<file path="src/rtl/serial_xs3_bcd_codec.sv">
// Serial LSB-first Excess-3 <-> BCD converter with per-digit code checking
// and parallel assembly of a DIGITS-wide converted word.
module serial_xs3_bcd_codec #(
  parameter int DIGITS = 4
) (
  input  logic                  Clk,
  input  logic                  Rst,
  input  logic                  X,
  input  logic                  En,
  input  logic                  Mode,
  output logic                  Z,
  output logic                  DigitDone,
  output logic                  DigitErr,
  output logic                  WordDone,
  output logic                  WordErr,
  output logic [4*DIGITS-1:0]   Dout
);
  localparam int W  = 4 * DIGITS;
  localparam int DW = (DIGITS > 1) ? $clog2(DIGITS) : 1;
  localparam logic [3:0]    K      = 4'b0011;
  localparam logic [DW-1:0] D_LAST = DW'(DIGITS - 1);

  logic [1:0]    b_reg, b_next;
  logic [DW-1:0] d_reg, d_next;
  logic          c_reg, c_next;
  logic          m_reg, m_next;
  // Only the three previous bits are kept; the fourth is the live X.
  logic [2:0]    in_sh_reg, in_sh_next;
  logic [W-2:0]  out_sh_reg, out_sh_next;
  logic [W-1:0]  dout_reg, dout_next;
  logic          digit_done_reg, digit_done_next;
  logic          digit_err_reg, digit_err_next;
  logic          word_done_reg, word_done_next;
  logic          word_err_reg, word_err_next;
  logic          err_acc_reg, err_acc_next;

  logic       word_start, mode_eff, c_eff, k, z_raw;
  logic       last_bit, last_digit, code_err, err_base;
  logic       borrow, carry;
  logic [3:0] code;

  assign word_start = (b_reg == 2'd0) && (d_reg == '0);
  assign mode_eff   = word_start ? Mode : m_reg;
  assign c_eff      = (b_reg == 2'd0) ? 1'b0 : c_reg;
  assign k          = K[b_reg];
  assign z_raw      = X ^ k ^ c_eff;
  assign borrow     = (~X & (k | c_eff)) | (k & c_eff);
  assign carry      = (X & k) | (X & c_eff) | (k & c_eff);
  assign last_bit   = (b_reg == 2'd3);
  assign last_digit = (d_reg == D_LAST);
  assign code       = {X, in_sh_reg};
  assign code_err   = mode_eff ? (code > 4'd9) : ((code < 4'd3) || (code > 4'd12));
  assign err_base   = word_start ? 1'b0 : err_acc_reg;

  always_comb begin
    b_next          = b_reg;
    d_next          = d_reg;
    c_next          = c_reg;
    m_next          = m_reg;
    in_sh_next      = in_sh_reg;
    out_sh_next     = out_sh_reg;
    dout_next       = dout_reg;
    word_err_next   = word_err_reg;
    err_acc_next    = err_acc_reg;
    digit_done_next = 1'b0;
    digit_err_next  = 1'b0;
    word_done_next  = 1'b0;
    if (En) begin
      b_next       = b_reg + 2'd1;
      c_next       = mode_eff ? carry : borrow;
      m_next       = mode_eff;
      in_sh_next   = {X, in_sh_reg[2:1]};
      out_sh_next  = (W > 2) ? {z_raw, out_sh_reg[W-2:1]} : (W-1)'(z_raw);
      err_acc_next = err_base | (last_bit & code_err);
      if (last_bit) begin
        d_next          = last_digit ? '0 : d_reg + DW'(1);
        digit_done_next = 1'b1;
        digit_err_next  = code_err;
        if (last_digit) begin
          word_done_next = 1'b1;
          dout_next      = {z_raw, out_sh_reg};
          word_err_next  = err_base | code_err;
        end
      end
    end
  end

  always_ff @(posedge Clk) begin
    if (Rst) begin
      b_reg          <= '0;
      d_reg          <= '0;
      c_reg          <= 1'b0;
      m_reg          <= 1'b0;
      in_sh_reg      <= '0;
      out_sh_reg     <= '0;
      dout_reg       <= '0;
      digit_done_reg <= 1'b0;
      digit_err_reg  <= 1'b0;
      word_done_reg  <= 1'b0;
      word_err_reg   <= 1'b0;
      err_acc_reg    <= 1'b0;
    end else begin
      b_reg          <= b_next;
      d_reg          <= d_next;
      c_reg          <= c_next;
      m_reg          <= m_next;
      in_sh_reg      <= in_sh_next;
      out_sh_reg     <= out_sh_next;
      dout_reg       <= dout_next;
      digit_done_reg <= digit_done_next;
      digit_err_reg  <= digit_err_next;
      word_done_reg  <= word_done_next;
      word_err_reg   <= word_err_next;
      err_acc_reg    <= err_acc_next;
    end
  end

  assign Z         = Rst ? 1'b0 : z_raw;
  assign DigitDone = digit_done_reg;
  assign DigitErr  = digit_err_reg;
  assign WordDone  = word_done_reg;
  assign WordErr   = word_err_reg;
  assign Dout      = dout_reg;
endmodule

</file>
<file path="config.mk">
export PLATFORM = ihp-sg13g2
export DESIGN_NAME = serial_xs3_bcd_codec
export DESIGN_NICKNAME = d
export VERILOG_FILES = /design/src/rtl/serial_xs3_bcd_codec.sv
export SDC_FILE = /design/constraint.sdc
export NUM_CORES = 1
export LEC_CHECK = 0
export ABC_AREA = 1
export BUFFER_PORTS_ARGS = -buffer_cell sg13g2_buf_2
export CAP_MARGIN = 20
export CORE_AREA = 20 20 106 109
export CTS_CLUSTER_SIZE = 6
export DETAILED_ROUTE_END_ITERATION = 12
export DIE_AREA = 0 0 126 129
export PLACE_DENSITY = 0.77
export SYNTH_ARGS = -nofsm -noshare
export SYNTH_HDL_FRONTEND = slang
export SYNTH_SLANG_ARGS = --single-unit
</file>
<file path="constraint.sdc">
create_clock -name Clk -period 1.5 [get_ports Clk]
set_clock_uncertainty 0.2 [all_clocks]
set_input_delay 0.075 -clock Clk [delete_from_list [all_inputs] [get_ports Clk]]
set_output_delay 0.075 -clock Clk [all_outputs]
set_load 0.1 [all_outputs]
</file>
<file path="ihp-sg13g2_excerpts/config.mk">
# From ihp-sg13g2/config.mk (excerpt)
# A value set with ?= is a default, which the design's own settings replace.
export DONT_USE_CELLS += \
sg13g2_lgcp_1 \
sg13g2_sighold \
sg13g2_slgcp_1 \
sg13g2_dfrbp_2
export MIN_ROUTING_LAYER    ?= Metal2
export MAX_ROUTING_LAYER    ?= Metal5
</file>
<file path="ihp-sg13g2_excerpts/tech.lef">
# From ihp-sg13g2/lef/sg13g2_tech.lef (excerpt)
LAYER Metal1
  TYPE ROUTING ;
  DIRECTION HORIZONTAL ;
  PITCH 0.42 ;
  WIDTH 0.16 ;
END Metal1
LAYER Metal2
  TYPE ROUTING ;
  DIRECTION VERTICAL ;
  PITCH 0.48 ;
  WIDTH 0.20 ;
END Metal2
LAYER Metal3
  TYPE ROUTING ;
  DIRECTION HORIZONTAL ;
  PITCH 0.42 ;
  WIDTH 0.20 ;
END Metal3
LAYER Metal4
  TYPE ROUTING ;
  DIRECTION VERTICAL ;
  PITCH 0.48 ;
  WIDTH 0.20 ;
END Metal4
LAYER Metal5
  TYPE ROUTING ;
  DIRECTION HORIZONTAL ;
  PITCH 0.42 ;
  WIDTH 0.20 ;
END Metal5
# From ihp-sg13g2/lef/sg13g2_stdcell.lef (excerpt)
SITE CoreSite
  CLASS CORE ;
  SIZE 0.48 BY 3.78 ;
END CoreSite
</file>
<file path="ihp-sg13g2_excerpts/setRC.tcl">
# From ihp-sg13g2/setRC.tcl (excerpt)
# kohm/um and pF/um, for estimates until the routed wires are extracted.
set_layer_rc -layer Metal2 -resistance 2.53519E-03 -capacitance 1.69121E-04
set_layer_rc -layer Metal3 -resistance 1.54329E-03 -capacitance 1.82832E-04
set_layer_rc -layer Metal4 -resistance 6.31424E-04 -capacitance 1.66454E-04
set_layer_rc -layer Metal5 -resistance 6.84051E-04 -capacitance 8.57431E-05
set_wire_rc -signal -resistance 2.07259E-03 -capacitance 1.73072E-04
set_wire_rc -clock -resistance 2.48603E-03 -capacitance 1.44812E-04
</file>
<file path="ihp-sg13g2_excerpts/cells.lib">
/* Parts of the Liberty data used for synthesis and timing (excerpt, values as in the source). It
   holds, for a selection of cell families, the type with the most total area after synthesis of run
   1. It also covers part of the worst setup path after layout of run 1. Delay tables are given for
   some arcs of that path. Other cells, attributes and tables are omitted. */
/* ihp-sg13g2/lib/sg13g2_stdcell_typ_1p20V_25C.lib */
library (sg13g2_stdcell_typ_1p20V_25C) {
  delay_model : table_lookup;
  capacitive_load_unit (1,pf);
  leakage_power_unit : "1pW";
  time_unit : "1ns";
  voltage_unit : "1V";
  nom_temperature : 25;
  nom_voltage : 1.2;
  operating_conditions (sg13g2_stdcell_typ_1p20V_25C) {
    process : 1;
    temperature : 25;
    voltage : 1.2;
  }
  lu_table_template (TIMING_DELAY_7x7ds1) {
    variable_1 : input_net_transition;
    variable_2 : total_output_net_capacitance;
  }
  cell (sg13g2_a21oi_1) {
    area : 9.072;
    cell_leakage_power : 114.477;
    pin (Y) {
      direction : "output";
      function : "!((A1*A2)+B1)";
    }
    pin (A1) {
      direction : "input";
      capacitance : 0.00301392;
    }
    pin (A2) {
      direction : "input";
      capacitance : 0.00304949;
    }
    pin (B1) {
      direction : "input";
      capacitance : 0.00287829;
    }
  }
  cell (sg13g2_dfrbpq_1) {
    area : 48.9888;
    cell_leakage_power : 510.516;
    pin (Q) {
      direction : "output";
      function : "IQ";
    }
    pin (CLK) {
      direction : "input";
      capacitance : 0.00276968;
    }
    pin (D) {
      direction : "input";
      capacitance : 0.00141962;
    }
    pin (RESET_B) {
      direction : "input";
      capacitance : 0.00508666;
    }
    ff (IQ,IQN) {
      clear : "RESET_B'";
      clocked_on : "CLK";
      next_state : "D";
    }
  }
  cell (sg13g2_inv_1) {
    area : 5.4432;
    cell_leakage_power : 63.0032;
    pin (Y) {
      direction : "output";
      function : "!(A)";
    }
    pin (A) {
      direction : "input";
      capacitance : 0.00286745;
    }
  }
  cell (sg13g2_inv_2) {
    area : 7.2576;
    pin (Y) {
      direction : "output";
      function : "!(A)";
      timing () {
        related_pin : "A";
        timing_sense : negative_unate;
        timing_type : combinational;
        cell_fall (TIMING_DELAY_7x7ds1) {
          index_1 ("0.0186, 0.0966, 0.174, 0.3294, 0.6408, 1.263, 2.5074");
          index_2 ("0.001, 0.0468, 0.078, 0.1296, 0.216, 0.36, 0.6");
          values ( \
            "0.0173028, 0.0716669, 0.106156, 0.163123, 0.258475, 0.417396, 0.68226", \
            "0.0342181, 0.117249, 0.15504, 0.213225, 0.308645, 0.46743, 0.732307", \
            "0.0429622, 0.15119, 0.195612, 0.259395, 0.357625, 0.516723, 0.781222", \
            "0.0539328, 0.201876, 0.259013, 0.336465, 0.4471, 0.613105, 0.878538", \
            "0.0687964, 0.27678, 0.354385, 0.456963, 0.594909, 0.787725, 1.07158", \
            "0.0883517, 0.380479, 0.491683, 0.632519, 0.819937, 1.06572, 1.40555", \
            "0.113438, 0.515765, 0.676644, 0.88139, 1.14059, 1.48104, 1.92428" \
          );
        }
      }
    }
    pin (A) {
      direction : "input";
      capacitance : 0.00567488;
    }
  }
  cell (sg13g2_nand2_1) {
    area : 7.2576;
    cell_leakage_power : 81.2456;
    pin (Y) {
      direction : "output";
      function : "!(A*B)";
    }
    pin (A) {
      direction : "input";
      capacitance : 0.00288593;
    }
    pin (B) {
      direction : "input";
      capacitance : 0.00297812;
    }
  }
  cell (sg13g2_nand2_2) {
    area : 10.8864;
    pin (Y) {
      direction : "output";
      function : "!(A*B)";
      timing () {
        related_pin : "A";
        timing_sense : negative_unate;
        timing_type : combinational;
        cell_fall (TIMING_DELAY_7x7ds1) {
          index_1 ("0.0186, 0.0966, 0.174, 0.3294, 0.6408, 1.263, 2.5074");
          index_2 ("0.001, 0.0468, 0.078, 0.1296, 0.216, 0.36, 0.6");
          values ( \
            "0.027759, 0.128487, 0.194985, 0.3049, 0.488909, 0.795165, 1.30555", \
            "0.0486642, 0.169885, 0.237191, 0.347275, 0.531201, 0.837848, 1.34838", \
            "0.0604594, 0.205843, 0.277278, 0.388975, 0.572965, 0.879277, 1.39052", \
            "0.0763355, 0.262417, 0.345925, 0.467489, 0.655471, 0.962134, 1.4726", \
            "0.099341, 0.346731, 0.452737, 0.598365, 0.809961, 1.12933, 1.64114", \
            "0.131764, 0.467953, 0.607116, 0.796369, 1.05556, 1.42464, 1.97195", \
            "0.178595, 0.631576, 0.82412, 1.07624, 1.41814, 1.88283, 2.53313" \
          );
        }
      }
    }
    pin (A) {
      direction : "input";
      capacitance : 0.00559162;
    }
    pin (B) {
      direction : "input";
      capacitance : 0.00571313;
    }
  }
  cell (sg13g2_o21ai_1) {
    area : 9.072;
    cell_leakage_power : 126.64;
    pin (Y) {
      direction : "output";
      function : "!((A1+A2)*B1)";
    }
    pin (A1) {
      direction : "input";
      capacitance : 0.00337155;
    }
    pin (A2) {
      direction : "input";
      capacitance : 0.0033406;
    }
    pin (B1) {
      direction : "input";
      capacitance : 0.00320963;
    }
  }
}
</file>
Use of the excerpt's cells after synthesis of run 1

Instances and area:

| cell type                     | count | area of all instances (um^2) |
|---|---|---|
| dfrbpq_1                      | 45    | 2204.5 |
| o21ai_1                       | 39    | 353.8 |
| a21oi_1                       | 28    | 254.0 |
| inv_1                         | 38    | 206.8 |
| nand2_1                       | 23    | 166.9 |
| nand2_2                       | 3     | 32.7 |
| inv_2                         | 1     | 7.3 |
| types not in the excerpt (10) | 33    | 313.9 |
| total                         | 210   | 3539.9 |

Cell delays on the worst setup path of the routed design of run 1

Loads are pin plus wire capacitance. Wire resistance can move a delay away from a plain table lookup.

Path type: input to register
Arrival at the input port: 0.0750 ns

Arc by arc:

| cell type     | timing arc | edges        | input wire delay (ns) | slew at the input (ns) | load (pF) | arc delay (ns) | arrival at the output (ns) |
|---|---|---|---|---|---|---|---|
| dlygate4sd3_1 | A -> X     | rise -> rise | 0.0000                | 0.0000                 | 0.0032    | 0.3430         | 0.4180 |
| buf_2         | A -> X     | rise -> rise | 0.0000                | 0.0352                 | 0.0128    | 0.0821         | 0.5001 |
| nand2_2       | A -> Y     | rise -> fall | 0.0002                | 0.0370                 | 0.0155    | 0.0662         | 0.5664 |
| nor2_2        | B -> Y     | fall -> rise | 0.0002                | 0.0628                 | 0.0162    | 0.0940         | 0.6606 |
| nand2_2       | A -> Y     | rise -> fall | 0.0001                | 0.0872                 | 0.0167    | 0.0868         | 0.7476 |
| nor2_2        | B -> Y     | fall -> rise | 0.0002                | 0.0696                 | 0.0144    | 0.0903         | 0.8381 |
| inv_2         | A -> Y     | rise -> fall | 0.0001                | 0.0811                 | 0.0213    | 0.0649         | 0.9032 |
| nor2_2        | B -> Y     | fall -> rise | 0.0002                | 0.0492                 | 0.0073    | 0.0597         | 0.9631 |
| buf_1         | A -> X     | rise -> rise | 0.0001                | 0.0587                 | 0.0345    | 0.1633         | 1.1264 |
| nand2_1       | A -> Y     | rise -> fall | 0.0007                | 0.1461                 | 0.0070    | 0.0949         | 1.2220 |
| o21ai_1       | B1 -> Y    | fall -> rise | 0.0001                | 0.0703                 | 0.0045    | 0.0561         | 1.2782 |

Arrival: 1.2782 ns
Data required time: 1.3952 ns
Setup slack: 0.1170 ns

==> results of run 1 <==
## logic make-up (layout without fill, tap and decap cells)
| group | count (synthesis) | count (layout) |
|---|---|---|
| xor+xnor | 1 | 1 |
| compound gates | 67 | 67 |
| flops | 45 | 45 |
| other cells | 1 | 45 |
| buf+inv | 48 | 96 |
| simple gates | 48 | 48 |
## metal layers
layer	track usage [%]	part of all wire, %
Metal2	13.1	54
Metal3	7.82	44
Metal4	0	2.2
Metal5	0	0
## critical path, delay by kind of cell
family,cells,cell delay (ns)
buffers and inverters,4,0.64
AND/OR/NAND/NOR,6,0.49
AO/OA/AOI/OAI,1,0.06
## worst min path at each step
| stage | cells after the start | to |
|---|---|---|
| 3_5_place_dp | 2 | Dout[13] |
| 3_3_place_gp | 2 | Dout[6] |
| 4_1_cts | 2 | Dout[6] |
| 5_1_grt | 2 | Dout[8] |
| 6_report | 2 | Dout[6] |
| 2_1_floorplan | 2 | in_sh_reg[2] |
## report_power, final
group	switching, mW	total, mW	internal [mW]
logic	0.0843	0.126	0.0420
registers	0.0185	1.68	1.66
clock network	0.256	0.482	0.226
## final cells by class
cell class / count / share of cell area (%)
Tie cell: 45 / 7.54
Sequential cell: 45 / 50.9
Inverter: 39 / 4.95
Multi-Input combinational cell: 116 / 23.4
Clock buffer: 9 / 3.02
Timing Repair Buffer: 45 / 9.77
Clock inverter: 3 / 0.377
## cells in the final DEF (no fill, tap or decap)
cell           instances
a21oi_1               28
buf_1                 16
buf_2                 24
buf_4                  9
buf_8                  1
dfrbpq_1              45
dlygate4sd3_1          4
inv_1                 41
inv_2                  1
nand2_1               23
nand2_2                3
nand3_1                5
nor2_1                 7
nor2_2                 3
nor2b_1                3
nor3_1                 4
o21ai_1               39
tiehi                 45
xnor2_1                1
## per-stage QoR
stage	instance area, sq um	total power, mW	util [%]
finish	4330	2.29	60.9
global route	4330	2.37	60.9
CTS	4300	2.30	60.5
detailed placement	4090	1.81	57.5
global placement	4090	1.81	57.5
floorplan	3860	1.78	-
## what timing repair did
action	in CTS	in global routing
resized for setup	0	2
endpoints found under the setup margin	0	1
endpoints found under the hold margin	16	0
setup buffers	0	2
hold buffers	4	0
==> reports/qor.txt, run 1 <==
Worst-Margin Slew - 0.219 ns
Via count of the first global-routing pass - 1480
GRT Util Overall - 5.04%
Crit start category - input port
Worst path max stage delay - 0.34 ns
Synth Register Bits - 45
Post-synthesis mux area share - 0%
Max-fanout violation count - 0
CP Class - in -> reg
R2R Setup Slk - 0.13 ns
WP data required - 1.40 ns
Clk root buf - buf_4
Simple-Gate Fraction of Synth Area - 11.1%
XOR/XNOR Fraction of Synth Area - 0.410%
Hold Startpoint - out_sh_reg[6]
Syn avg cell area - 16.9 sq um
Die area - 0.0163 sq mm
Maximum vdd ir drop - 5.39 mV
Worst R2R Path Depth - 9
Clock Pin Slew Worst Setup and Hold Paths - 0.04 ns
Final worst setup slack - 0.117 ns
Worst skew pair latency - 0.23 ns
Die Width - 126 um
First-pass GRT wire length - 8.69 mm
Syn Inst Count - 210
Initial drt markers - 56
Critical-path cell list - dlygate4sd3_1, buf_2, nand2_2, nor2_2, nand2_2, nor2_2, inv_2, nor2_2, buf_1, nand2_1, o21ai_1
Critical path destination - Dout[2]
Antenna viol nets, final - 0
TNS Setup - 0 ns
DRC - 0
Register area - 0.00220 sq mm
MaxCap Viol Count - 0
Grt ovf - 0
Metal3 wire len - 2.42 mm
Pin count of the biggest net entering global routing - 9
Synth area leaders - dfrbpq_1 62%, o21ai_1 10%, a21oi_1 7.2%, inv_1 5.8%, nand2_1 4.7%
Hold Path Class - reg -> reg
CP Max Fanout - 8
WL Metal2 - 2.99 mm
Compound-Gate Fraction of Synth Area - 17.2%
Distinct cells, synth - 17
Diode count - 0
Worst R2R Start - b_reg[0]
WL per Instance - 18.3 um
RSZ-0062 raised after global routing - no
Final setup fails - 0
Initial antenna violation count - 0
Pre-CTS WS - 0.174 ns
Reg2reg end - Dout[2]
TritonRoute pass-1 iters - 4
Fin crit period - 1.38 ns
Max reg flops - 16
Final hold viol count - 0
Cells after DPL - 284
Status - complete, no violations
TritonCTS Buffers - 9
Hold_ws - 0.0897 ns
Critical path data arrival time - 1.28 ns
CTS tree - built
Fin crit share - 92.2%
Drt total wl - 5.53 mm
Fillcell total - 399
Total number of vias - 1507
Metal4 wire length - 121 um
Crit path capture type - register
Critical Path Start - En
Slew margin rel. - 91.2%
Cell accounting for the most synthesized area - dfrbpq_1
# H-tree levels - 3
Syn Std Cell Area - 0.00354 sq mm
CP most frequent cell - nor2_2
Nets - 306
Largest family of logic cells by synthesized area - compound AO/OA/AOI/OAI gates
CTS sink cnt - 45
TAP cells - 0
Longest Clk Path Bufs - 2
Number of I/O pins - 26
Hpwl dp - 4.18 mm
Total leakage power - 188 nW
Main synth FF type - dfrbpq_1
Non-Filler Instances - 302
Core ar. - 0.00711 sq mm
CP max-delay cell - dlygate4sd3_1
Register area share after synthesis - 62.3%
Initial core utilization - 49.8%
Most frequent cell after synthesis - dfrbpq_1
Area of the multi-input gates - 0.00101 sq mm
Share of cells above drive strength 1 - 13.6%
Commonest cells in the netlist - 45 x dfrbpq_1, 39 x o21ai_1, 38 x inv_1
Synth top area share - 62.3%
PD cells - 529 mW/mm^2
Fmax - 723 MHz
Die Ht - 129 um
Buffers on Ports - 25
P&R area growth vs syn - 22.3%
Vias per cell - 4.99
Ys Warns - 1
Final Max Tran Viols - 0
Num rows - 22
Gpl congestion - 0.484
No activity file was read; power rests on OpenSTA's default activity.
==> run 2: changes to the inputs <==
- PLACE_DENSITY: 0.77 -> 0.8
==> run 2 against run 1 <==
Effect of this change:
- hold slack worse by 0.0025 ns
- combinational power down 5%
- core utilization up 0.31 points
- register-to-register slack better by 0.03 ns
- sequential power about the same
- setup slack worse by 0.029 ns
- critical path depth unchanged
- critical path type unchanged
- non-clock buffer count up 3
- power down 0.40%
==> reports/qor.txt, run 2 (synthesized netlist as in run 1, its figures left out) <==
Status - complete, no violations
Core ar. - 0.00711 sq mm
Drt total wl - 5.21 mm
Nets - 309
Critical Path Start - En
Share of cells above drive strength 1 - 14.1%
Max-fanout violation count - 0
CP max-delay cell - dlygate4sd3_1
Worst R2R Path Depth - 9
Tot Pwr - 2.28 mW
Crit path capture type - register
Clk root buf - buf_4
Diode count - 0
CP Class - in -> reg
Fmax - 708 MHz
Worst path max stage delay - 0.35 ns
Clock power frac - 21.1%
Die Ht - 129 um
Longest Clk Path Bufs - 2
MaxCap Viol Count - 0
Switching share of power - 15.5%
Hold Path Class - reg -> reg
Non-Filler Instances - 305
DRC - 0
P&R area growth vs syn - 22.9%
Final instance area - 0.00435 sq mm
Buffers on Ports - 25
Worst R2R Start - b_reg[0]
Maximum vdd ir drop - 3.99 mV
Initial antenna violation count - 0
Critical path data arrival time - 1.30 ns
Die Width - 126 um
Vias per cell - 4.80
# H-tree levels - 3
Number of I/O pins - 26
Die area - 0.0163 sq mm
TNS Setup - 0 ns
Via count of the first global-routing pass - 1491
Final Max Tran Viols - 0
Critical path buffer and inverter count - 4
Pin count of the biggest net entering global routing - 9
Hpwl dp - 4.07 mm
Global Route Metal4 Usage - 0%
Final setup fails - 0
Worst-Margin Slew - 0.218 ns
CTS sink cnt - 45
Total leakage power - 186 nW
Fin crit share - 94.1%
Internal power - 1.93 mW
GRT Metal2 Usage - 12.3%
Gpl congestion - 0.477
Fin crit period - 1.41 ns
Net Switching - 0.354 mW
Grt ovf - 0
WP data required - 1.39 ns
Worst skew pair latency - 0.23 ns
Levels on crit path - 11
Antenna viol nets, final - 0
GRT Util Overall - 4.73%
CP top delay family - buffers and inverters
Cells after DPL - 283
Logic gate share of total power - 5.3%
Critical path destination - Dout[4]
Total number of vias - 1464
Final core utilization - 61.2%
Reg2reg end - Dout[4]
CP most frequent cell - nor2_2
Clock Pin Slew Worst Setup and Hold Paths - 0.04 ns
Final hold viol count - 0
GRT Max-Usage Layer - Metal2
CTS tree - built
GR Layer Usage Metal3 - 7.27%
TritonCTS Buffers - 9
PD cells - 524 mW/mm^2
Critical-path cell list - dlygate4sd3_1, buf_4, nand2_2, nor2_2, nand2_2, nor2_2, inv_2, nor2_2, buf_2, nand2_1, o21ai_1
Initial core utilization - 49.8%
TAP cells - 0
Max reg flops - 16
TritonRoute pass-1 iters - 4
Num rows - 22
Initial drt markers - 80
CP Max Fanout - 8
Slew margin rel. - 91.3%
Reg power frac - 73.6%
R2R Setup Slk - 0.16 ns
First-pass GRT wire length - 8.43 mm
Most frequent cells in the layout - 45 x dfrbpq_1, 45 x tiehi, 41 x inv_1
WL per Instance - 17.1 um
Crit start category - input port
DP Area - 0.00408 sq mm
run 2: changes by cell type in the layout (fill, tap and decap cells not counted):
| cell | delta |
|---|---|
| buf_2 | +1 |
| buf_4 | +2 |
| buf_1 | +1 |
| buf_8 | -1 |
run 2: worst min-delay path by stage:
stage	slack (ns)	cells past startpoint	end	start
2_1_floorplan	0.02	2	in_sh_reg[2]	X
3_3_place_gp	0.07	2	Dout[3]	out_sh_reg[3]
3_5_place_dp	0.08	2	Dout[1]	out_sh_reg[1]
4_1_cts	0.09	2	Dout[3]	out_sh_reg[3]
5_1_grt	0.11	2	Dout[3]	out_sh_reg[3]
6_report	0.09	2	Dout[3]	out_sh_reg[3]
run 2: power groups by stage:
stage	Clock [mW]	Combinational (mW)	Sequential, mW
3_3_place_gp	0	0.108	1.70
3_5_place_dp	0	0.110	1.70
6_report	0.481	0.120	1.68
4_1_cts	0.501	0.116	1.68
2_1_floorplan	0	0.0868	1.70
5_1_grt	0.547	0.135	1.68
run 2: layout make-up:
| cell class | count | area (sq um) |
|---|---|---|
| clock buffers | 9 | 131 |
| multi-input cells | 116 | 1010 |
| clock inverters | 3 | 16.3 |
| tie cells | 45 | 327 |
| fillers | 397 | 2750 |
| repair buffers | 48 | 445 |
| inverters | 39 | 214 |
| flip-flops and latches | 45 | 2200 |
run 2: worst register-to-register path, stage delays in order, from the launching register on:
cell and delay (ns):
dfrbpq_1 0.23, nand2_2 0.09, nor2_2 0.08, nand2_2 0.08, nor2_2 0.09, inv_2 0.07, nor2_2 0.14, buf_2 0.14
nand2_1 0.06, o21ai_1 0.04
run 2: metal layers:
layer / share of wire (%) / wire (um)
Metal2: 54 / 2820
Metal3: 44 / 2300
Metal4: 1.8 / 94
Metal5: 0 / 0
run 2: through the flow:
stage	hold WS (ns)	setup WS, ns
after floorplan	0.0160	0.0859
after global placement	0.0742	0.183
after detailed placement	0.0802	0.115
after CTS	0.0903	0.0217
after global routing	0.108	-0.00380
final	0.0872	0.0881
run 2: timing repair:
item / in CTS / in global routing
setup buffers: 0 / 6
gates resized for setup: 0 / 4
setup endpoints to repair: 0 / 10
hold buffers: 4 / 0
endpoints found under the hold margin: 15 / 0
==> run 3: changes to the inputs <==
- CORE_AREA: 20 20 106 109 -> 20 20 85 136
- DIE_AREA: 0 0 126 129 -> 0 0 105 156
- SETUP_SLACK_MARGIN: default -> 0.1
- SKIP_LAST_GASP: default -> 1
==> run 3 against run 2 <==
Effect of this change:
- first-iteration DRC count down 3.8%
- combinational power up 6%
- clock power down 1%
- clock-buffer cell count unchanged
- critical path depth unchanged
- setup slack better by 0.10 ns
- maximum frequency up 7.6%
- wire length up 3.1%
- cell area up 0.33%
- flip-flop and latch count unchanged
- via count up 1.7%
- final cell count down 0.33%
- critical path type unchanged
- largest cell class unchanged
- highest routed layer unchanged
==> reports/qor.txt, run 3 (synthesized netlist as in run 1, its figures left out) <==
Status - complete, no violations
CTS sink cnt - 45
Area of the multi-input gates - 0.00102 sq mm
Hold Path Class - reg -> reg
CP Class - in -> reg
Antenna viol nets, final - 0
Internal power - 1.93 mW
Final hold viol count - 0
Num rows - 29
Share of cells above drive strength 1 - 14.5%
Reg power frac - 73.7%
P&R area growth vs syn - 23.3%
Initial antenna violation count - 0
Switching share of power - 15.4%
Initial drt markers - 77
Final setup fails - 0
Critical-path cell list - dlygate4sd3_1, buf_2, nand2_2, nor2_2, nand2_2, nor2_2, inv_2, nor2_2, buf_4, nand2_1, o21ai_1
Number of I/O pins - 26
Final instance area - 0.00437 sq mm
Crit start category - input port
RSZ-0062 raised after global routing - no
Worst path max stage delay - 0.35 ns
TAP cells - 0
Crit path capture type - register
Longest Clk Path Bufs - 2
Worst skew pair latency - 0.22 ns
Total leakage power - 187 nW
GRT Util Overall - 5.05%
Slew margin rel. - 91.3%
Drt total wl - 5.37 mm
R2R Setup Slk - 0.22 ns
Pin count of the biggest net entering global routing - 9
CP most frequent cell - nor2_2
# H-tree levels - 3
First-pass GRT wire length - 8.73 mm
Vias per cell - 4.90
Clock power frac - 20.7%
MaxCap Viol Count - 0
Initial core utilization - 49.8%
Diode count - 0
PD cells - 523 mW/mm^2
Max reg flops - 16
Fmax - 762 MHz
Clock Pin Slew Worst Setup and Hold Paths - 0.04 ns
Nets - 308
CP max-delay cell - dlygate4sd3_1
TritonCTS Buffers - 9
Via count of the first global-routing pass - 1473
Final Max Tran Viols - 0
Net Switching - 0.351 mW
Die Width - 105 um
Buffers on Ports - 25
CP Max Fanout - 8
Die area - 0.0164 sq mm
Fin crit share - 87.4%
DRC - 0
Gpl congestion - 0.484
Fillcell total - 384
Most frequent cells in the layout - 45 x dfrbpq_1, 45 x tiehi, 40 x inv_1
Max-fanout violation count - 0
Maximum vdd ir drop - 3.08 mV
CTS tree - built
Die Ht - 156 um
TritonRoute pass-1 iters - 4
WL per Instance - 17.7 um
Worst R2R Path Depth - 9
Hpwl dp - 4.27 mm
Clk root buf - buf_4
Critical path data arrival time - 1.20 ns
DP Area - 0.00409 sq mm
Worst-Margin Slew - 0.218 ns
Total number of vias - 1489
Hold Crit Depth - 2
Core ar. - 0.00710 sq mm
Register area - 0.00220 sq mm
TNS Setup - 0 ns
WP data required - 1.39 ns
Fin crit period - 1.31 ns
Logic gate share of total power - 5.6%
Grt ovf - 0
run 3: metrics by stage:
| step | std cells | setup WS, ns | hold slack (ns) | utilization (%) | power (mW) |
|---|---|---|---|---|---|
| 2_1_floorplan | 254 | 0.328 | 0.0160 | - | 1.79 |
| 3_3_place_gp | 284 | 0.175 | 0.0574 | 57.6 | 1.81 |
| 3_5_place_dp | 284 | 0.118 | 0.0531 | 57.6 | 1.82 |
| 4_1_cts | 302 | 0.121 | 0.0933 | 61.0 | 2.30 |
| 5_1_grt | 304 | 0.107 | 0.119 | 61.5 | 2.36 |
| 6_report | 304 | 0.188 | 0.0931 | 61.5 | 2.28 |
run 3: layout make-up:
| type | instances | share of cell area, % |
|---|---|---|
| repair buffers | 47 | 10.4 |
| inverters | 39 | 4.95 |
| clock buffers | 9 | 2.99 |
| flip-flops and latches | 45 | 50.5 |
| multi-input cells | 116 | 23.3 |
| tie cells | 45 | 7.48 |
| clock inverters | 3 | 0.374 |
run 3: path summary, 6_finish.rpt:
path                  from       to
max reg2reg       b_reg[0]  Dout[3]
min reg2reg  out_sh_reg[6]  Dout[6]
max                     En  Dout[3]
min          out_sh_reg[6]  Dout[6]
run 3: what timing repair did:
| action | CTS | global route |
|---|---|---|
| resized for setup | 2 | 3 |
| hold buffers | 5 | 0 |
| hold endpoints to repair | 18 | 0 |
| setup endpoints to repair | 2 | 13 |
| pin swaps | 1 | 1 |
| setup buffers | 1 | 2 |
run 3: power by group through the flow:
stage	Combinational, mW	Clock [mW]	Sequential (mW)
floorplan	0.0876	0	1.70
global placement	0.110	0	1.70
detailed placement	0.112	0	1.70
CTS	0.122	0.492	1.68
global route	0.143	0.534	1.68
finish	0.127	0.474	1.68
run 3: per-layer routing:
metal	GRT usage [%]	wire length, um
Metal5	0	0
Metal4	0	119
Metal3	6.57	2010
Metal2	14.7	3250
run 3: critical path, delay by kind of cell:
kind	cells	cell delay (ns)
buffers and inverters	4	0.62
AOI/OAI and AO/OA	1	0.04
and+or+nand+nor	6	0.46
